[src/rtl/bram32_arbiter_if.sv]
// rtl/bram32_arbiter_if.sv - requester and BRAM pin bundle for bram32_arbiter
interface bram32_arbiter_if #(
    parameter int AW = 9
);
    logic          i_a_req;
    logic [AW-1:0] i_a_addr;
    logic          o_a_gnt;
    logic          o_a_rvalid;
    logic [31:0]   o_a_rdata;
    logic          i_b_req;
    logic [AW-1:0] i_b_addr;
    logic          i_b_we;
    logic [31:0]   i_b_wdata;
    logic [2:0]    i_b_subaddr;
    logic          o_b_gnt;
    logic          o_b_rvalid;
    logic [31:0]   o_b_rdata;
    logic [AW-1:0] o_mem_addr;
    logic          o_mem_we;
    logic [31:0]   o_mem_wdata;
    logic [2:0]    o_mem_subaddr;
    logic [31:0]   i_mem_rdata;

    modport slave (
        input  i_a_req, i_a_addr, i_b_req, i_b_addr, i_b_we, i_b_wdata, i_b_subaddr,
        input  i_mem_rdata,
        output o_a_gnt, o_a_rvalid, o_a_rdata, o_b_gnt, o_b_rvalid, o_b_rdata,
        output o_mem_addr, o_mem_we, o_mem_wdata, o_mem_subaddr
    );

    modport master (
        output i_a_req, i_a_addr, i_b_req, i_b_addr, i_b_we, i_b_wdata, i_b_subaddr,
        output i_mem_rdata,
        input  o_a_gnt, o_a_rvalid, o_a_rdata, o_b_gnt, o_b_rvalid, o_b_rdata,
        input  o_mem_addr, o_mem_we, o_mem_wdata, o_mem_subaddr
    );
endinterface

[src/rtl/bram32_arbiter.sv]
// rtl/bram32_arbiter.sv - two-port arbiter sharing one single-port bram32
module bram32_arbiter #(
    parameter int DEPTH    = 512,
    parameter int ARB_MODE = 0,
    parameter int MAX_WAIT = 4
) (
    input  logic               i_clk,
    input  logic               i_rst_n,
    bram32_arbiter_if.slave    bus
);
    localparam int ADDR_WIDTH = $clog2(DEPTH);
    localparam logic [3:0] WAIT_MAX = 4'(MAX_WAIT);

    typedef enum logic {PORT_A = 1'b0, PORT_B = 1'b1} port_e;

    port_e                 rr_last_q, rr_last_d;
    logic [3:0]            b_wait_q, b_wait_d;
    logic                  a_rvalid_q, a_rvalid_d;
    logic                  b_rvalid_q, b_rvalid_d;
    logic                  b_wr_q, b_wr_d;
    logic                  gnt_a, gnt_b, contend, a_wins;
    logic                  a_rv, b_rv;
    logic [ADDR_WIDTH-1:0] mem_addr;

    always_comb begin
        contend    = bus.i_a_req & bus.i_b_req;
        a_wins     = (ARB_MODE == 0) ? (rr_last_q == PORT_B) : (b_wait_q != WAIT_MAX);
        gnt_a      = i_rst_n & bus.i_a_req & (~bus.i_b_req | a_wins);
        gnt_b      = i_rst_n & bus.i_b_req & (~bus.i_a_req | ~a_wins);

        rr_last_d  = rr_last_q;
        if (contend && i_rst_n) begin
            rr_last_d = gnt_b ? PORT_B : PORT_A;
        end

        // Counts consecutive lost cycles; any B grant or dropped request restarts it.
        b_wait_d   = 4'd0;
        if (bus.i_b_req && !gnt_b) begin
            b_wait_d = (b_wait_q == WAIT_MAX) ? b_wait_q : b_wait_q + 4'd1;
        end

        a_rvalid_d = gnt_a;
        b_rvalid_d = gnt_b;
        b_wr_d     = gnt_b & bus.i_b_we;
    end

    always_ff @(posedge i_clk) begin
        if (!i_rst_n) begin
            rr_last_q  <= PORT_B;
            b_wait_q   <= 4'd0;
            a_rvalid_q <= 1'b0;
            b_rvalid_q <= 1'b0;
            b_wr_q     <= 1'b0;
        end else begin
            rr_last_q  <= rr_last_d;
            b_wait_q   <= b_wait_d;
            a_rvalid_q <= a_rvalid_d;
            b_rvalid_q <= b_rvalid_d;
            b_wr_q     <= b_wr_d;
        end
    end

    // Responses in flight are suppressed while reset is held so they never surface.
    assign a_rv     = a_rvalid_q & i_rst_n;
    assign b_rv     = b_rvalid_q & i_rst_n;
    assign mem_addr = gnt_b ? bus.i_b_addr : bus.i_a_addr;

    assign bus.o_a_gnt       = gnt_a;
    assign bus.o_b_gnt       = gnt_b;
    assign bus.o_a_rvalid    = a_rv;
    assign bus.o_b_rvalid    = b_rv;
    assign bus.o_a_rdata     = a_rv ? bus.i_mem_rdata : 32'd0;
    assign bus.o_b_rdata     = (b_rv && !b_wr_q) ? bus.i_mem_rdata : 32'd0;
    assign bus.o_mem_addr    = mem_addr;
    assign bus.o_mem_we      = gnt_b & bus.i_b_we;
    assign bus.o_mem_wdata   = gnt_b ? bus.i_b_wdata : 32'd0;
    assign bus.o_mem_subaddr = gnt_b ? bus.i_b_subaddr : 3'd0;
endmodule

[src/flat_wrapper.sv]
// flat-port wrapper written by rule: the top's interface ports become plain ports
module bram32_arbiter_flat 
#(
    parameter int DEPTH    = 512,
    parameter int ARB_MODE = 0,
    parameter int MAX_WAIT = 4
)
  (i_clk, i_rst_n, bus_i_a_req, bus_i_a_addr, bus_i_b_req, bus_i_b_addr, bus_i_b_we, bus_i_b_wdata, bus_i_b_subaddr, bus_i_mem_rdata, bus_o_a_gnt, bus_o_a_rvalid, bus_o_a_rdata, bus_o_b_gnt, bus_o_b_rvalid, bus_o_b_rdata, bus_o_mem_addr, bus_o_mem_we, bus_o_mem_wdata, bus_o_mem_subaddr);
  bram32_arbiter_if #(.AW(9)) bus_i ();
  input  logic i_clk;
  input  logic i_rst_n;
  input wire logic [$bits(bus_i.i_a_req)-1:0] bus_i_a_req;
  input wire logic [$bits(bus_i.i_a_addr)-1:0] bus_i_a_addr;
  input wire logic [$bits(bus_i.i_b_req)-1:0] bus_i_b_req;
  input wire logic [$bits(bus_i.i_b_addr)-1:0] bus_i_b_addr;
  input wire logic [$bits(bus_i.i_b_we)-1:0] bus_i_b_we;
  input wire logic [$bits(bus_i.i_b_wdata)-1:0] bus_i_b_wdata;
  input wire logic [$bits(bus_i.i_b_subaddr)-1:0] bus_i_b_subaddr;
  input wire logic [$bits(bus_i.i_mem_rdata)-1:0] bus_i_mem_rdata;
  output wire logic [$bits(bus_i.o_a_gnt)-1:0] bus_o_a_gnt;
  output wire logic [$bits(bus_i.o_a_rvalid)-1:0] bus_o_a_rvalid;
  output wire logic [$bits(bus_i.o_a_rdata)-1:0] bus_o_a_rdata;
  output wire logic [$bits(bus_i.o_b_gnt)-1:0] bus_o_b_gnt;
  output wire logic [$bits(bus_i.o_b_rvalid)-1:0] bus_o_b_rvalid;
  output wire logic [$bits(bus_i.o_b_rdata)-1:0] bus_o_b_rdata;
  output wire logic [$bits(bus_i.o_mem_addr)-1:0] bus_o_mem_addr;
  output wire logic [$bits(bus_i.o_mem_we)-1:0] bus_o_mem_we;
  output wire logic [$bits(bus_i.o_mem_wdata)-1:0] bus_o_mem_wdata;
  output wire logic [$bits(bus_i.o_mem_subaddr)-1:0] bus_o_mem_subaddr;
  assign bus_i.i_a_req = bus_i_a_req;
  assign bus_i.i_a_addr = bus_i_a_addr;
  assign bus_i.i_b_req = bus_i_b_req;
  assign bus_i.i_b_addr = bus_i_b_addr;
  assign bus_i.i_b_we = bus_i_b_we;
  assign bus_i.i_b_wdata = bus_i_b_wdata;
  assign bus_i.i_b_subaddr = bus_i_b_subaddr;
  assign bus_i.i_mem_rdata = bus_i_mem_rdata;
  assign bus_o_a_gnt = bus_i.o_a_gnt;
  assign bus_o_a_rvalid = bus_i.o_a_rvalid;
  assign bus_o_a_rdata = bus_i.o_a_rdata;
  assign bus_o_b_gnt = bus_i.o_b_gnt;
  assign bus_o_b_rvalid = bus_i.o_b_rvalid;
  assign bus_o_b_rdata = bus_i.o_b_rdata;
  assign bus_o_mem_addr = bus_i.o_mem_addr;
  assign bus_o_mem_we = bus_i.o_mem_we;
  assign bus_o_mem_wdata = bus_i.o_mem_wdata;
  assign bus_o_mem_subaddr = bus_i.o_mem_subaddr;
  bram32_arbiter #(.DEPTH(DEPTH), .ARB_MODE(ARB_MODE), .MAX_WAIT(MAX_WAIT)) u_core (.i_clk(i_clk), .i_rst_n(i_rst_n), .bus(bus_i));
endmodule
[config.mk]
export PLATFORM = ihp-sg13g2
export DESIGN_NAME = bram32_arbiter_flat
export DESIGN_NICKNAME = d
export VERILOG_FILES = /design/src/rtl/bram32_arbiter_if.sv /design/src/rtl/bram32_arbiter.sv /design/src/flat_wrapper.sv
export SDC_FILE = /design/constraint.sdc
export NUM_CORES = 1
export LEC_CHECK = 0
export CAP_MARGIN = 20
export CORE_MARGIN = 17
export CORE_UTILIZATION = 44
export DETAILED_ROUTE_END_ITERATION = 7
export DONT_BUFFER_PORTS = 1
export GPL_TIMING_DRIVEN = 0
export HOLD_SLACK_MARGIN = 0.05
export MAX_ROUTING_LAYER = Metal4
export PLACE_DENSITY = 0.67
export SYNTH_ARGS = -nofsm -noshare
export SYNTH_HDL_FRONTEND = slang
export SYNTH_SLANG_ARGS = --single-unit
[constraint.sdc]
create_clock -name i_clk -period 1.14 [get_ports i_clk]
set_clock_uncertainty 0.15 [all_clocks]
set_input_delay 0.171 -clock i_clk [delete_from_list [all_inputs] [get_ports i_clk]]
set_output_delay 0.171 -clock i_clk [all_outputs]
set_load 0.01 [all_outputs]
# --- Word-level counts from Yosys, hierarchy flattened ---
# Cells that the tools add are included.
# W data, S select, Z words.
totals:
  regBits: 4
  in_bits: 90
op_classes:
  mux: 6
  bitwise_logic: 13
  n_reduce_logical: 3
ops:
  columns: ["operator", "n"]
  rows:
  - ["$mux W32", 3]
  - ["$mux W9", 1]
  - ["$and A1 B1 Y1", 8]
  - ["$mux W3", 1]
  - ["$not A1 Y1", 3]
  - ["$logic_and A1 B1 Y1", 2]
  - ["$or A1 B1 Y1", 2]
  - ["$logic_not A1 Y1", 1]
  - ["$mux W1", 1]

# --- Depth between registers and ports, before layout ---
# Gate-level depths: netlist of the first run.
depth:
  word_depth: 4
  mapped_depth: 6
  ltp_nobuf: 3

# --- Worst setup path before layout of the first run ---
# Ideal clock, no wire load.
synth_timing:
  path_kind: "input-to-output"
  startpoint: "in i_rst_n"
  endpoint: "out bus_o_mem_addr[6]"
  arrival_ps: 666
  required_time_ps: 819
  setup_slack_ps: 153
  path_stages: 5
  n_path_buf: 2
  cell_sequence: "buf_8 -> nand2_2 -> a21oi_2 -> buf_2 -> mux2_1"
synth_between:
  elab_chain_cells: 3
synth_lines:
  columns: ["element", "line_no", "text"]
  rows:
  - ["start: declaration", "flat_wrapper.sv:11", "input logic i_rst_n;"]
  - ["$and A1 B1 Y1 (2 in series)", "bram32_arbiter.sv:29", "gnt_b = i_rst_n & bus.i_b_req & (~bus.i_a_req | ~a_wins);"]
  - ["$mux W9", "bram32_arbiter.sv:66", "assign mem_addr = gnt_b ? bus.i_b_addr : bus.i_a_addr;"]
  - ["end: declaration", "flat_wrapper.sv:26", "output wire logic [$bits(bus_i.o_mem_addr)-1:0] bus_o_mem_addr;"]
# No other way between the ends.

# --- Worst setup path after layout of the first run ---
layout_timing:
  startpoint: "in bus_i_a_req"
  endpoint: "reg u_core.b_rvalid_q"
layout_between:
  elab_chain_cells: 3
layout_lines:
  columns: ["element", "line_no", "text"]
  rows:
  - ["start: declaration", "flat_wrapper.sv:12", "input wire logic [$bits(bus_i.i_a_req)-1:0] bus_i_a_req;"]
  - ["$not A1 Y1", "bram32_arbiter.sv:29", null]
  - ["$or A1 B1 Y1", "bram32_arbiter.sv:29", null]
  - ["$and A1 B1 Y1", "bram32_arbiter.sv:29", null]
  - ["end signal: assignment", "bram32_arbiter.sv:58", "b_rvalid_q <= b_rvalid_d;"]
  - ["end: declaration", "bram32_arbiter.sv:19", "logic b_rvalid_q, b_rvalid_d;"]
# No other way between the ends.
# A chain may end at the register's enable or synchronous reset.

==> impl_results.html, run 1 <==
<table>
<tr><th>Metric</th><th>Value</th></tr>
<tr><th colspan="2">Clock network</th></tr>
<tr><td>Clock buffer depth</td><td>2</td></tr>
<tr><td>Number of buffers added by the clock tree synthesis step</td><td>3</td></tr>
<tr><td>Count of clock tree sinks</td><td>4</td></tr>
<tr><td>Total number of H-tree levels</td><td>1</td></tr>
<tr><td>Skew-Pair Late Insertion Delay</td><td>140 ps</td></tr>
<tr><td>CTS clk-pin slew, worst paths</td><td>30 ps</td></tr>
<tr><td>CTS tree</td><td>done</td></tr>
<tr><td>Clk Tree Root Cell</td><td>sg13g2_buf_2</td></tr>
<tr><th colspan="2">Critical path</th></tr>
<tr><td>Type of the worst setup path</td><td>in2reg</td></tr>
<tr><td>CP startpoint kind</td><td>input pin</td></tr>
<tr><td>Required time of the critical path</td><td>1010 ps</td></tr>
<tr><td>Reg2Reg Launch Point</td><td>u_core.a_wins$_SDFFE_PN1P_</td></tr>
<tr><td>CP Capture Type</td><td>flop</td></tr>
<tr><td>Data arrival time of the critical path</td><td>1030 ps</td></tr>
<tr><td>Start point of the critical path</td><td>bus_i_a_req</td></tr>
<tr><td>Largest fanout on the critical path</td><td>3</td></tr>
<tr><th colspan="2">Run</th></tr>
<tr><td>Number of max-cap violations</td><td>0</td></tr>
<tr><th colspan="2">Min path</th></tr>
<tr><td>Worst min-delay path startpoint</td><td>bus_i_a_req</td></tr>
<tr><td>Worst Hold Class</td><td>in2reg</td></tr>
<tr><th colspan="2">Die</th></tr>
<tr><td>Die X-Extent</td><td>100.3 um</td></tr>
<tr><td>Floorplan die area</td><td>10,070 um2</td></tr>
<tr><td>Initial Util</td><td>0.4581</td></tr>
<tr><td>Count of standard-cell rows</td><td>17</td></tr>
<tr><td>Placeable core area</td><td>4226 um2</td></tr>
<tr><td>Tapcell Cnt</td><td>0</td></tr>
<tr><td>Floorplan die height</td><td>100.3 um</td></tr>
<tr><td>Top-level I/O count</td><td>203</td></tr>
<tr><th colspan="2">Timing</th></tr>
<tr><td>Final setup violation count</td><td>25</td></tr>
<tr><td>Final period utilization</td><td>1.023</td></tr>
<tr><td>Remaining max-slew budget at the tightest pin</td><td>0.9305</td></tr>
<tr><td>Count of endpoints failing hold in the final timing report</td><td>0</td></tr>
<tr><td>Final period demand of the worst path</td><td>1166 ps</td></tr>
<tr><td>Number of slew-limit violations in the final report</td><td>0</td></tr>
<tr><td>Max Fclk</td><td>857.7 MHz</td></tr>
<tr><td>Slew of the pin with the lowest slew margin</td><td>174.3 ps</td></tr>
<tr><td>Setup repair after global routing missed its margin</td><td>true</td></tr>
<tr><td>Smallest setup slack after layout</td><td>-25.90 ps</td></tr>
<tr><td>Number of max-fanout violations in the final report</td><td>0</td></tr>
<tr><th colspan="2">Power and ir drop</th></tr>
<tr><td>Relative contribution of combinational cells to total power</td><td>0.516</td></tr>
<tr><td>Sw Pwr</td><td>0.1950 mW</td></tr>
<tr><td>Clock network power share</td><td>0.146</td></tr>
<tr><td>Total power divided by cell area</td><td>228.2 nW/um2</td></tr>
<tr><td>Leakage power</td><td>123.1 nW</td></tr>
<tr><td>Pint</td><td>0.3990 mW</td></tr>
<tr><td>Maximum resistive drop on vdd</td><td>3.028 mV</td></tr>
<tr><td>Portion of total power attributed to sequential cells</td><td>0.338</td></tr>
<tr><td>Fraction of power spent switching nets</td><td>0.3282</td></tr>
<tr><th colspan="2">Detailed routing</th></tr>
<tr><td>Final Routed Wirelength</td><td>8.701 mm</td></tr>
<tr><td>Average vias per placed instance</td><td>6.550</td></tr>
<tr><td>Routed length per placed instance</td><td>41.24 um</td></tr>
<tr><td>Drt first-iter violations</td><td>77</td></tr>
<tr><td>DRC violations left</td><td>0</td></tr>
<tr><td>Count of nets left with antenna violations after detail routing</td><td>0</td></tr>
<tr><td>Via count</td><td>1,382</td></tr>
<tr><td>First-pass detailed-route iteration total</td><td>4</td></tr>
<tr><th colspan="2">Placement</th></tr>
<tr><td>Cell area reported after detailed placement</td><td>2052 um2</td></tr>
<tr><td>Quantity of I/O buffers inserted on ports</td><td>0</td></tr>
<tr><td>Pre-CTS WS</td><td>-278.5 ps</td></tr>
<tr><td>HPWL reported at the end of detailed placement</td><td>7.471 mm</td></tr>
<tr><td>Global placement routability congestion</td><td>0.8067</td></tr>
<tr><th colspan="2">Final layout</th></tr>
<tr><td>Area of all placed cells without fillers</td><td>2604 um2</td></tr>
<tr><td>Antenna diodes</td><td>0</td></tr>
<tr><td>Share of final-layout standard cells stronger than drive strength 1</td><td>0.3886</td></tr>
<tr><td>Fill cell count</td><td>230</td></tr>
<tr><td>Signed area change from the synthesized netlist to the final layout</td><td>34.49%</td></tr>
<tr><td>Sequential Area</td><td>199.6 um2</td></tr>
<tr><td>Area taken by multi-input logic gates</td><td>1624 um2</td></tr>
<tr><td>Total number of nets in the final design</td><td>303</td></tr>
<tr><th colspan="2">Synthesis</th></tr>
<tr><td>Number of distinct library cells after synthesis</td><td>16</td></tr>
<tr><td>Total standard cell area after synthesis</td><td>1936 um2</td></tr>
<tr><td>Seq cells post-synth</td><td>4</td></tr>
<tr><td>Sequential area share after synthesis</td><td>0.1012</td></tr>
<tr><td>Synthesized instance count</td><td>181</td></tr>
<tr><td>Avg Inst Size Synth</td><td>10.70 um2</td></tr>
<tr><td>Dominant cell by count in the synthesized netlist</td><td>sg13g2_and2_1</td></tr>
<tr><td>Share of Yosys cell area claimed by the top area cell type</td><td>0.2099</td></tr>
<tr><td>Predominant post-synthesis flop cell</td><td>sg13g2_dfrbpq_1</td></tr>
<tr><td>Number of warnings issued by yosys</td><td>1</td></tr>
<tr><td>Cells taking the most area after synthesis</td><td>sg13g2_and3_1, sg13g2_and2_1, sg13g2_nand2_1</td></tr>
<tr><td>Leading area contributor after synthesis</td><td>sg13g2_and3_1</td></tr>
<tr><td>Commonest cells in the netlist</td><td>sg13g2_and2_1, sg13g2_nand2_1, sg13g2_and3_1, sg13g2_nor2_1, sg13g2_buf_1</td></tr>
<tr><th colspan="2">Global routing</th></tr>
<tr><td>Largest net degree at the start of global routing</td><td>11</td></tr>
<tr><td>Aggregate global routing overflow</td><td>0</td></tr>
<tr><td>Wire length of the first global-routing pass</td><td>11.10 mm</td></tr>
<tr><td>Overall track demand over capacity in global routing</td><td>0.1430</td></tr>
<tr><td>Vias in the first global route</td><td>1,315</td></tr>
<tr><td>Number of antenna violations at the first check in global routing</td><td>0</td></tr>
<tr><th colspan="2">Status</th></tr>
<tr><td>Result of the run</td><td>finished, violations left</td></tr>
<tr><td>Failing checks</td><td>negative setup slack</td></tr>
</table>
## what timing repair did
| item | in CTS | in global routing |
|---|---|---|
| resized for setup | 69 | 24 |
| setup buffers | 3 | 2 |
| hold buffers | 4 | 0 |
| endpoints found under the setup margin | 73 | 80 |
| gates cloned | 0 | 0 |
| hold endpoints to repair | 3 | 0 |
| pin swaps | 5 | 31 |
## layout make-up
cell class	count	area share
Buffer	19	0.1052
Clock buffer	3	0.01045
Inverter	1	0.002091
Multi-Input combinational cell	154	0.6237
Sequential cell	4	0.07666
Tie cell	4	0.01115
Timing Repair Buffer	26	0.1707
## path summary, 6_finish.rpt
path                                   to  slack, ps  cells past startpoint
max reg2reg  u_core.b_rvalid_q$_SDFF_PN0_        140                      3
min            u_core.a_wins$_SDFFE_PN1P_         70                      3
min reg2reg  u_core.a_rvalid_q$_SDFF_PN0_        300                      3
max          u_core.b_rvalid_q$_SDFF_PN0_        -30                      3
## metrics by stage
step	hold slack (ps)	util	TNS [ps]	cells	power, mW
final	69.71	0.6161	-254.1	211	0.5942
after global routing	104.5	0.6161	-1254	211	0.6276
after detailed placement	104.8	0.4856	-3002	197	0.4234
after global placement	101.5	0.4633	0	184	0.4081
after floorplan	96.45	-	0	184	0.3736
after CTS	63.77	0.5736	-198.8	206	0.5629
## sequential cells by signal, indices dropped and copies added, names as in the netlist
name	flops
u_core.a_rvalid_q	1
u_core.a_wins	1
u_core.b_rvalid_q	1
u_core.b_wr_q	1
## power by group through the flow
stage                     registers [mW]  clock network, mW  logic, mW
after CTS                          0.200             0.0892      0.274
after floorplan                    0.199                  0      0.174
after global routing               0.202             0.0985      0.327
after global placement             0.200                  0      0.209
after detailed placement           0.200                  0      0.224
final                              0.201             0.0865      0.307
## cells in the final DEF, fill, tap and decap left out, drive strengths merged
cell type	count
and3	32
dlygate4sd3	4
nand2b	1
a21oi	4
nand2	36
mux2	9
tiehi	4
and2	39
dfrbpq	4
xnor2	1
inv	1
buf	44
nor2	32
## per-layer routing
metal | share of wire | wire, um | global-route usage
Metal2 | 0.57 | 5000 | 0.2752
Metal3 | 0.40 | 3475 | 0.1512
Metal4 | 0.026 | 225 | 0
Metal5 | 0 | 0 | -
## logic make-up (layout without fill, tap and decap cells)
| logic type | after synthesis | in the layout | share of synthesized area |
|---|---|---|---|
| AOI/OAI and AO/OA | 4 | 4 | 0.02156 |
| xor gates and xnor gates | 1 | 1 | 0.007498 |
| buffers and inverters | 22 | 49 | 0.1275 |
| DFF | 4 | 4 | 0.1012 |
| muxes | 9 | 9 | 0.08435 |
| other | 1 | 4 | 0.003749 |
| and+or+nand+nor | 140 | 140 | 0.6542 |
## worst max-delay path: stages
cell	delay, ps
sg13g2_dlygate4sd3_1	380
sg13g2_a21oi_1	100
sg13g2_dlygate4sd3_1	380
No activity file was read; power rests on OpenSTA's default activity.
==> inputs of run 2 (changes only) <==
Settings changed: CELL_PAD_IN_SITES_DETAIL_PLACEMENT set to 1, CELL_PAD_IN_SITES_GLOBAL_PLACEMENT set to 1, CORE_UTILIZATION 44 to 38, PLACE_DENSITY 0.67 to 0.9.
==> impl_results.html, run 2 (synthesized netlist as in run 1, its figures left out) <==
<table>
<tr><th>Metric</th><th>Value</th></tr>
<tr><th colspan="2">Status</th></tr>
<tr><td>Result of the run</td><td>finished, violations left (unchanged)</td></tr>
<tr><td>Failing checks</td><td>negative setup slack (unchanged)</td></tr>
<tr><th colspan="2">Final layout</th></tr>
<tr><td>Most common library cell in the layout ignoring fill and taps</td><td>sg13g2_nand2_1 (unchanged)</td></tr>
<tr><td>Commonest non-fill, non-tap cells in the layout</td><td>sg13g2_nand2_1, sg13g2_and3_1, sg13g2_and2_2, sg13g2_nor2_2, sg13g2_buf_1 (unchanged)</td></tr>
<tr><td>Area taken by multi-input logic gates</td><td>1631 um2 (was 1624 um2)</td></tr>
<tr><td>Antenna diodes</td><td>0 (unchanged)</td></tr>
<tr><td>Sequential Area</td><td>199.6 um2 (unchanged)</td></tr>
<tr><td>Signed area change from the synthesized netlist to the final layout</td><td>37.21% (was 34.49%)</td></tr>
<tr><td>Final Instance Count excl. Fillers</td><td>214 (was 211)</td></tr>
<tr><td>Share of final-layout standard cells stronger than drive strength 1</td><td>0.3879 (was 0.3886)</td></tr>
<tr><td>Fill cell count</td><td>365 (was 230)</td></tr>
<tr><td>Total number of nets in the final design</td><td>306 (was 303)</td></tr>
<tr><th colspan="2">Power and ir drop</th></tr>
<tr><td>Maximum resistive drop on vdd</td><td>2.570 mV (was 3.028 mV)</td></tr>
<tr><td>Portion of total power attributed to sequential cells</td><td>0.312 (was 0.338)</td></tr>
<tr><td>Pint</td><td>0.4457 mW (was 0.3990 mW)</td></tr>
<tr><td>Total power divided by cell area</td><td>243.3 nW/um2 (was 228.2 nW/um2)</td></tr>
<tr><td>Sw Pwr</td><td>0.2003 mW (was 0.1950 mW)</td></tr>
<tr><td>Leakage power</td><td>134.6 nW (was 123.1 nW)</td></tr>
<tr><td>Relative contribution of combinational cells to total power</td><td>0.484 (was 0.516)</td></tr>
<tr><td>Clock network power share</td><td>0.205 (was 0.146)</td></tr>
<tr><td>Fraction of power spent switching nets</td><td>0.3100 (was 0.3282)</td></tr>
<tr><th colspan="2">Placement</th></tr>
<tr><td>Quantity of I/O buffers inserted on ports</td><td>0 (unchanged)</td></tr>
<tr><td>HPWL reported at the end of detailed placement</td><td>7.790 mm (was 7.471 mm)</td></tr>
<tr><td>Placed insts</td><td>201 (was 197)</td></tr>
<tr><td>Global placement routability congestion</td><td>0.7232 (was 0.8067)</td></tr>
<tr><th colspan="2">Clock network</th></tr>
<tr><td>Clock buffer depth</td><td>2 (unchanged)</td></tr>
<tr><td>Number of buffers added by the clock tree synthesis step</td><td>3 (unchanged)</td></tr>
<tr><td>Count of clock tree sinks</td><td>4 (unchanged)</td></tr>
<tr><td>Skew-Pair Late Insertion Delay</td><td>150 ps (was 140 ps)</td></tr>
<tr><td>Total number of H-tree levels</td><td>1 (unchanged)</td></tr>
<tr><td>CTS clk-pin slew, worst paths</td><td>30 ps (about the same)</td></tr>
<tr><td>Clk Tree Root Cell</td><td>sg13g2_buf_4 (was sg13g2_buf_2)</td></tr>
<tr><td>CTS tree</td><td>done (unchanged)</td></tr>
<tr><th colspan="2">Die</th></tr>
<tr><td>Placeable core area</td><td>4834 um2 (was 4226 um2)</td></tr>
<tr><td>Tapcell Cnt</td><td>0 (unchanged)</td></tr>
<tr><td>Top-level I/O count</td><td>203 (unchanged)</td></tr>
<tr><td>Floorplan die height</td><td>105.4 um (was 100.3 um)</td></tr>
<tr><td>Count of standard-cell rows</td><td>18 (was 17)</td></tr>
<tr><td>Initial Util</td><td>0.4005 (was 0.4581)</td></tr>
<tr><td>Die X-Extent</td><td>105.4 um (was 100.3 um)</td></tr>
<tr><td>Floorplan die area</td><td>11,100 um2 (was 10,070 um2)</td></tr>
<tr><th colspan="2">Critical path</th></tr>
<tr><td>CP Capture Type</td><td>output port (was flop)</td></tr>
<tr><td>Largest fanout on the critical path</td><td>8 (was 3)</td></tr>
<tr><td>CP startpoint kind</td><td>flop (was input pin)</td></tr>
<tr><td>Data arrival time of the critical path</td><td>850 ps (was 1030 ps)</td></tr>
<tr><td>Type of the worst setup path</td><td>reg2out (was in2reg)</td></tr>
<tr><td>Required time of the critical path</td><td>820 ps (was 1010 ps)</td></tr>
<tr><th colspan="2">Global routing</th></tr>
<tr><td>Largest net degree at the start of global routing</td><td>11 (unchanged)</td></tr>
<tr><td>Aggregate global routing overflow</td><td>0 (unchanged)</td></tr>
<tr><td>Overall track demand over capacity in global routing</td><td>0.1392 (was 0.1430)</td></tr>
<tr><td>Number of antenna violations at the first check in global routing</td><td>0 (unchanged)</td></tr>
<tr><td>Wire length of the first global-routing pass</td><td>12.10 mm (was 11.10 mm)</td></tr>
<tr><td>Vias in the first global route</td><td>1,334 (was 1,315)</td></tr>
<tr><th colspan="2">Timing</th></tr>
<tr><td>Final setup violation count</td><td>24 (was 25)</td></tr>
<tr><td>Hold_ws</td><td>194.7 ps (was 69.71 ps)</td></tr>
<tr><td>Slew of the pin with the lowest slew margin</td><td>173.9 ps (was 174.3 ps)</td></tr>
<tr><td>Final period utilization</td><td>1.024 (was 1.023)</td></tr>
<tr><td>Number of max-fanout violations in the final report</td><td>0 (unchanged)</td></tr>
<tr><td>Smallest setup slack after layout</td><td>-27.62 ps (was -25.90 ps)</td></tr>
<tr><td>Final period demand of the worst path</td><td>1168 ps (was 1166 ps)</td></tr>
<tr><td>Count of endpoints failing hold in the final timing report</td><td>0 (unchanged)</td></tr>
<tr><td>Max Fclk</td><td>856.4 MHz (was 857.7 MHz)</td></tr>
<tr><td>Remaining max-slew budget at the tightest pin</td><td>0.9307 (was 0.9305)</td></tr>
<tr><td>Number of slew-limit violations in the final report</td><td>0 (unchanged)</td></tr>
<tr><td>Setup repair after global routing missed its margin</td><td>true (unchanged)</td></tr>
<tr><th colspan="2">Detailed routing</th></tr>
<tr><td>Metal3 routed WL</td><td>3.722 mm (was 3.475 mm)</td></tr>
<tr><td>First-pass detailed-route iteration total</td><td>4 (unchanged)</td></tr>
<tr><td>Final Routed Wirelength</td><td>9.101 mm (was 8.701 mm)</td></tr>
<tr><td>Average vias per placed instance</td><td>6.294 (was 6.550)</td></tr>
<tr><td>Count of nets left with antenna violations after detail routing</td><td>0 (unchanged)</td></tr>
<tr><td>Drt first-iter violations</td><td>65 (was 77)</td></tr>
<tr><td>Highest Signal Layer</td><td>Metal4 (unchanged)</td></tr>
<tr><td>Wire length the detailed router placed on Metal2</td><td>5.338 mm (was 5.000 mm)</td></tr>
<tr><td>Routed length per placed instance</td><td>42.53 um (was 41.24 um)</td></tr>
<tr><td>Metal4 layer wire length in the routed design</td><td>40 um (was 225 um)</td></tr>
<tr><td>DRC violations left</td><td>0 (unchanged)</td></tr>
<tr><td>Via count</td><td>1,347 (was 1,382)</td></tr>
<tr><th colspan="2">Min path</th></tr>
<tr><td>Worst Hold Class</td><td>in2reg (unchanged)</td></tr>
<tr><th colspan="2">Run</th></tr>
<tr><td>Number of max-cap violations</td><td>0 (unchanged)</td></tr>
</table>
## run 2: stage by stage
stage                     TNS [ps]  power [mW]  worst slack [ps]    util  instance area, um2
after CTS                   -551.0      0.6305            -40.80  0.5259                2542
after floorplan                  0      0.3736             153.5       -                1958
after detailed placement     -7871      0.4297            -365.5  0.4306                2081
final                       -456.8      0.6462            -27.62  0.5496                2656
after global routing         -1579      0.6803            -68.53  0.5496                2656
after global placement           0      0.4100             97.67  0.4050                1958
## run 2: worst max-delay path, cell delays in order (launching register included)
cell and delay (ps):
sg13g2_dfrbpq_2 180, sg13g2_a21oi_2 80, sg13g2_buf_8 100, sg13g2_buf_16 80
sg13g2_buf_16 70, sg13g2_buf_16 60, sg13g2_and2_2 120
## run 2: metal layers
layer,vias to the layer above,GRT usage
Metal5,-,-
Metal3,18,0.1423
Metal2,691,0.2743
Metal1,638,-
Metal4,0,0
## run 2: what timing repair did
action,4_1_cts,5_1_grt
setup buffers,6,1
pin swaps,16,11
hold endpoints to repair,4,1
hold buffers,4,1
resized for setup,69,21
gates cloned,0,0
setup endpoints to repair,90,88
## run 2: layout make-up
| class | count | share of cell area |
|---|---|---|
| Inverter | 1 | 0.002049 |
| Clock buffer | 3 | 0.01639 |
| Sequential cell | 4 | 0.07514 |
| Multi-Input combinational cell | 154 | 0.6141 |
| Buffer | 19 | 0.1120 |
| Timing Repair Buffer | 29 | 0.1694 |
| Tie cell | 4 | 0.01093 |
## run 2: power groups by stage
stage | Combinational, mW | Clock [mW] | Sequential, mW
global route | 0.337 | 0.141 | 0.202
detailed placement | 0.230 | 0 | 0.200
floorplan | 0.174 | 0 | 0.199
finish | 0.313 | 0.132 | 0.201
global placement | 0.211 | 0 | 0.199
CTS | 0.293 | 0.137 | 0.201
## run 2: worst paths after layout
| path | end | depth (start not counted) | slack, ps | startpoint |
|---|---|---|---|---|
| worst min register to register | u_core.b_rvalid_q$_SDFF_PN0_ | 3 | 280 | u_core.a_wins$_SDFFE_PN1P_ |
| worst max register to register | u_core.a_wins$_SDFFE_PN1P_ | 5 | 290 | u_core.a_wins$_SDFFE_PN1P_ |
| worst max-delay path | bus_o_mem_wdata[28] | 6 | -30 | u_core.a_wins$_SDFFE_PN1P_ |
| worst min-delay path | u_core.b_wr_q$_SDFF_PN0_ | 4 | 190 | bus_i_a_req |
==> inputs of run 3 (changes only) <==
Settings changed: PLACE_DENSITY 0.9 to unset, PLACE_DENSITY_LB_ADDON set to 0.3.
==> impl_results.html, run 3 (synthesized netlist as in run 1, its figures left out) <==
<table>
<tr><th>Metric</th><th>Value</th></tr>
<tr><th colspan="2">Detailed routing</th></tr>
<tr><td>Final Routed Wirelength</td><td>9.516 mm (was 9.101 mm)</td></tr>
<tr><td>Via count</td><td>1,356 (was 1,347)</td></tr>
<tr><td>Routed length per placed instance</td><td>44.26 um (was 42.53 um)</td></tr>
<tr><td>Drt first-iter violations</td><td>52 (was 65)</td></tr>
<tr><td>Wire length the detailed router placed on Metal2</td><td>5.679 mm (was 5.338 mm)</td></tr>
<tr><td>Average vias per placed instance</td><td>6.307 (was 6.294)</td></tr>
<tr><td>DRC violations left</td><td>0 (unchanged)</td></tr>
<tr><td>First-pass detailed-route iteration total</td><td>4 (unchanged)</td></tr>
<tr><td>Count of nets left with antenna violations after detail routing</td><td>0 (unchanged)</td></tr>
<tr><td>Metal4 layer wire length in the routed design</td><td>198 um (was 40 um)</td></tr>
<tr><td>Metal3 routed WL</td><td>3.638 mm (was 3.722 mm)</td></tr>
<tr><th colspan="2">Clock network</th></tr>
<tr><td>Count of clock tree sinks</td><td>4 (unchanged)</td></tr>
<tr><td>Clk Tree Root Cell</td><td>sg13g2_buf_4 (unchanged)</td></tr>
<tr><td>Number of buffers added by the clock tree synthesis step</td><td>3 (unchanged)</td></tr>
<tr><td>Clock buffer depth</td><td>2 (unchanged)</td></tr>
<tr><td>Total number of H-tree levels</td><td>1 (unchanged)</td></tr>
<tr><td>CTS clk-pin slew, worst paths</td><td>30 ps (about the same)</td></tr>
<tr><td>Skew-Pair Late Insertion Delay</td><td>160 ps (was 150 ps)</td></tr>
<tr><td>CTS tree</td><td>done (unchanged)</td></tr>
<tr><th colspan="2">Critical path</th></tr>
<tr><td>Levels on crit path</td><td>6 (unchanged)</td></tr>
<tr><td>CP Capture Type</td><td>output port (unchanged)</td></tr>
<tr><td>Required time of the critical path</td><td>820 ps (about the same)</td></tr>
<tr><td>Cell family contributing the most delay on the critical path</td><td>buffers and inverters (unchanged)</td></tr>
<tr><td>Largest fanout on the critical path</td><td>8 (unchanged)</td></tr>
<tr><td>Largest stage delay on the critical path</td><td>190 ps (was 180 ps)</td></tr>
<tr><td>CP startpoint kind</td><td>flop (unchanged)</td></tr>
<tr><td>Critical-path top delay cell</td><td>sg13g2_dfrbpq_2 (unchanged)</td></tr>
<tr><td>Type of the worst setup path</td><td>reg2out (unchanged)</td></tr>
<tr><td>Most frequent cell on the critical path</td><td>sg13g2_buf_8 (was sg13g2_buf_16)</td></tr>
<tr><td>Cells on worst reg2reg path</td><td>4 (was 5)</td></tr>
<tr><td>Data arrival time of the critical path</td><td>850 ps (about the same)</td></tr>
<tr><td>Buffer and inverter count on the worst path</td><td>4 (unchanged)</td></tr>
<tr><td>Worst path cell trace</td><td>a21oi_2, buf_8, buf_8, buf_8, buf_8, and2_2 (was a21oi_2, buf_8, buf_16, buf_16, buf_16, and2_2)</td></tr>
<tr><th colspan="2">Global routing</th></tr>
<tr><td>Largest net degree at the start of global routing</td><td>11 (unchanged)</td></tr>
<tr><td>Wire length of the first global-routing pass</td><td>12.42 mm (was 12.10 mm)</td></tr>
<tr><td>Vias in the first global route</td><td>1,375 (was 1,334)</td></tr>
<tr><td>Overall track demand over capacity in global routing</td><td>0.1436 (was 0.1392)</td></tr>
<tr><td>Number of antenna violations at the first check in global routing</td><td>0 (unchanged)</td></tr>
<tr><td>Aggregate global routing overflow</td><td>0 (unchanged)</td></tr>
<tr><th colspan="2">Die</th></tr>
<tr><td>Tapcell Cnt</td><td>0 (unchanged)</td></tr>
<tr><td>Placeable core area</td><td>4834 um2 (unchanged)</td></tr>
<tr><td>Floorplan die area</td><td>11,100 um2 (unchanged)</td></tr>
<tr><td>Count of standard-cell rows</td><td>18 (unchanged)</td></tr>
<tr><td>Floorplan die height</td><td>105.4 um (unchanged)</td></tr>
<tr><td>Initial Util</td><td>0.4005 (unchanged)</td></tr>
<tr><td>Top-level I/O count</td><td>203 (unchanged)</td></tr>
<tr><td>Die X-Extent</td><td>105.4 um (unchanged)</td></tr>
<tr><th colspan="2">Timing</th></tr>
<tr><td>Hold_ws</td><td>58.06 ps (was 194.7 ps)</td></tr>
<tr><td>Final period utilization</td><td>1.025 (was 1.024)</td></tr>
<tr><td>Number of slew-limit violations in the final report</td><td>0 (unchanged)</td></tr>
<tr><td>Final setup violation count</td><td>26 (was 24)</td></tr>
<tr><td>Remaining max-slew budget at the tightest pin</td><td>0.9372 (was 0.9307)</td></tr>
<tr><td>Slew of the pin with the lowest slew margin</td><td>157.5 ps (was 173.9 ps)</td></tr>
<tr><td>Max Fclk</td><td>855.5 MHz (was 856.4 MHz)</td></tr>
<tr><td>Setup repair after global routing missed its margin</td><td>true (unchanged)</td></tr>
<tr><td>Final period demand of the worst path</td><td>1169 ps (was 1168 ps)</td></tr>
<tr><td>Smallest setup slack after layout</td><td>-28.92 ps (was -27.62 ps)</td></tr>
<tr><td>Number of max-fanout violations in the final report</td><td>0 (unchanged)</td></tr>
<tr><td>Count of endpoints failing hold in the final timing report</td><td>0 (unchanged)</td></tr>
<tr><th colspan="2">Status</th></tr>
<tr><td>Result of the run</td><td>finished, violations left (unchanged)</td></tr>
<tr><td>Failing checks</td><td>negative setup slack (unchanged)</td></tr>
<tr><th colspan="2">Power and ir drop</th></tr>
<tr><td>Maximum resistive drop on vdd</td><td>3.473 mV (was 2.570 mV)</td></tr>
<tr><td>Total power divided by cell area</td><td>246.4 nW/um2 (was 243.3 nW/um2)</td></tr>
<tr><td>Total Power</td><td>0.6527 mW (was 0.6462 mW)</td></tr>
<tr><td>Leakage power</td><td>135.8 nW (was 134.6 nW)</td></tr>
<tr><th colspan="2">Min path</th></tr>
<tr><td>Worst Hold Class</td><td>in2reg (unchanged)</td></tr>
<tr><td>Hold Path Depth</td><td>3 (was 4)</td></tr>
<tr><th colspan="2">Final layout</th></tr>
<tr><td>Core occupancy in the finished layout</td><td>0.5480 (was 0.5496)</td></tr>
<tr><td>Commonest non-fill, non-tap cells in the layout</td><td>sg13g2_nand2_1, sg13g2_and3_1, sg13g2_and2_2, sg13g2_nor2_2, sg13g2_buf_1 (unchanged)</td></tr>
<tr><td>Most common library cell in the layout ignoring fill and taps</td><td>sg13g2_nand2_1 (unchanged)</td></tr>
<tr><td>Share of final-layout standard cells stronger than drive strength 1</td><td>0.4326 (was 0.3879)</td></tr>
<tr><td>Total number of nets in the final design</td><td>307 (was 306)</td></tr>
<tr><td>Fill cell count</td><td>364 (was 365)</td></tr>
<tr><td>Area of all placed cells without fillers</td><td>2649 um2 (was 2656 um2)</td></tr>
<tr><td>Signed area change from the synthesized netlist to the final layout</td><td>36.83% (was 37.21%)</td></tr>
<tr><td>Antenna diodes</td><td>0 (unchanged)</td></tr>
<tr><th colspan="2">Placement</th></tr>
<tr><td>Global placement routability congestion</td><td>0.8180 (was 0.7232)</td></tr>
<tr><td>Pre-CTS WS</td><td>-268.3 ps (was -365.5 ps)</td></tr>
<tr><td>Cell area reported after detailed placement</td><td>2059 um2 (was 2081 um2)</td></tr>
<tr><td>Quantity of I/O buffers inserted on ports</td><td>0 (unchanged)</td></tr>
<tr><td>HPWL reported at the end of detailed placement</td><td>8.003 mm (was 7.790 mm)</td></tr>
<tr><th colspan="2">Run</th></tr>
<tr><td>Number of max-cap violations</td><td>0 (unchanged)</td></tr>
</table>
-- run 3: cell types whose count changed in the layout (fill, tap and decap cells not counted) --
cell / previous run / this run
sg13g2_buf_2: 10 / 12
sg13g2_and3_1: 32 / 31
sg13g2_and2_2: 25 / 28
sg13g2_and3_2: 0 / 1
sg13g2_buf_4: 7 / 4
sg13g2_buf_1: 20 / 19
sg13g2_nor2_1: 8 / 4
sg13g2_buf_8: 3 / 9
sg13g2_buf_16: 7 / 4
sg13g2_nor2_2: 24 / 28
sg13g2_and2_1: 14 / 11
-- run 3: final cells by class --
type                            instances  area [um2]  share of cell area
Sequential cell                         4       199.6             0.07534
Tie cell                                4       29.03             0.01096
Clock buffer                            3       43.55             0.01644
Inverter                                1       5.443            0.002055
Buffer                                 18       248.6             0.09384
Multi-Input combinational cell        154        1651              0.6233
Timing Repair Buffer                   31       471.7              0.1781
-- run 3: worst paths after layout --
path | startpoint | to | slack [ps]
worst min-delay path | bus_i_a_req | u_core.a_wins$_SDFFE_PN1P_ | 60
worst min register to register | u_core.a_wins$_SDFFE_PN1P_ | u_core.b_rvalid_q$_SDFF_PN0_ | 240
worst max-delay path | u_core.a_wins$_SDFFE_PN1P_ | bus_o_mem_wdata[7] | -30
worst max register to register | u_core.a_wins$_SDFFE_PN1P_ | u_core.b_wr_q$_SDFF_PN0_ | 290
-- run 3: power breakdown --
group	total [mW]	switching [mW]	internal [mW]
Combinational	0.313	0.163	0.150
Clock	0.138	0.0423	0.0955
Sequential	0.201	0.00369	0.198
Total	0.653	0.209	0.443
-- run 3: repair_timing --
item / 4_1_cts / 5_1_grt
endpoints found under the hold margin: 3 / 1
pin swaps: 14 / 14
gates resized for setup: 84 / 16
hold buffers: 4 / 1
setup endpoints to repair: 73 / 92
setup buffers: 8 / 1
-- run 3: layer usage --
layer   part of all wire  global-route usage  vias up
Metal5                 0                   -        -
Metal4             0.021            0.007496        0
Metal1                 -                   -      640
Metal3              0.38              0.1427       29
Metal2              0.60              0.2809      687
-- run 3: worst register-to-register path: cells and delay by family, from the launching register on --
kind                   cells  stage delay (ps)
AO/OA/AOI/OAI              1               80
AND/OR/NAND/NOR            1               90
buffers and inverters      2              230
flip-flops                 1              190
-- run 3: through the flow --
step,setup TNS (ps),std cells
floorplan,0,184
global placement,0,184
detailed placement,-2918,198
CTS,-673.4,211
global route,-1372,215
finish,-512.8,215
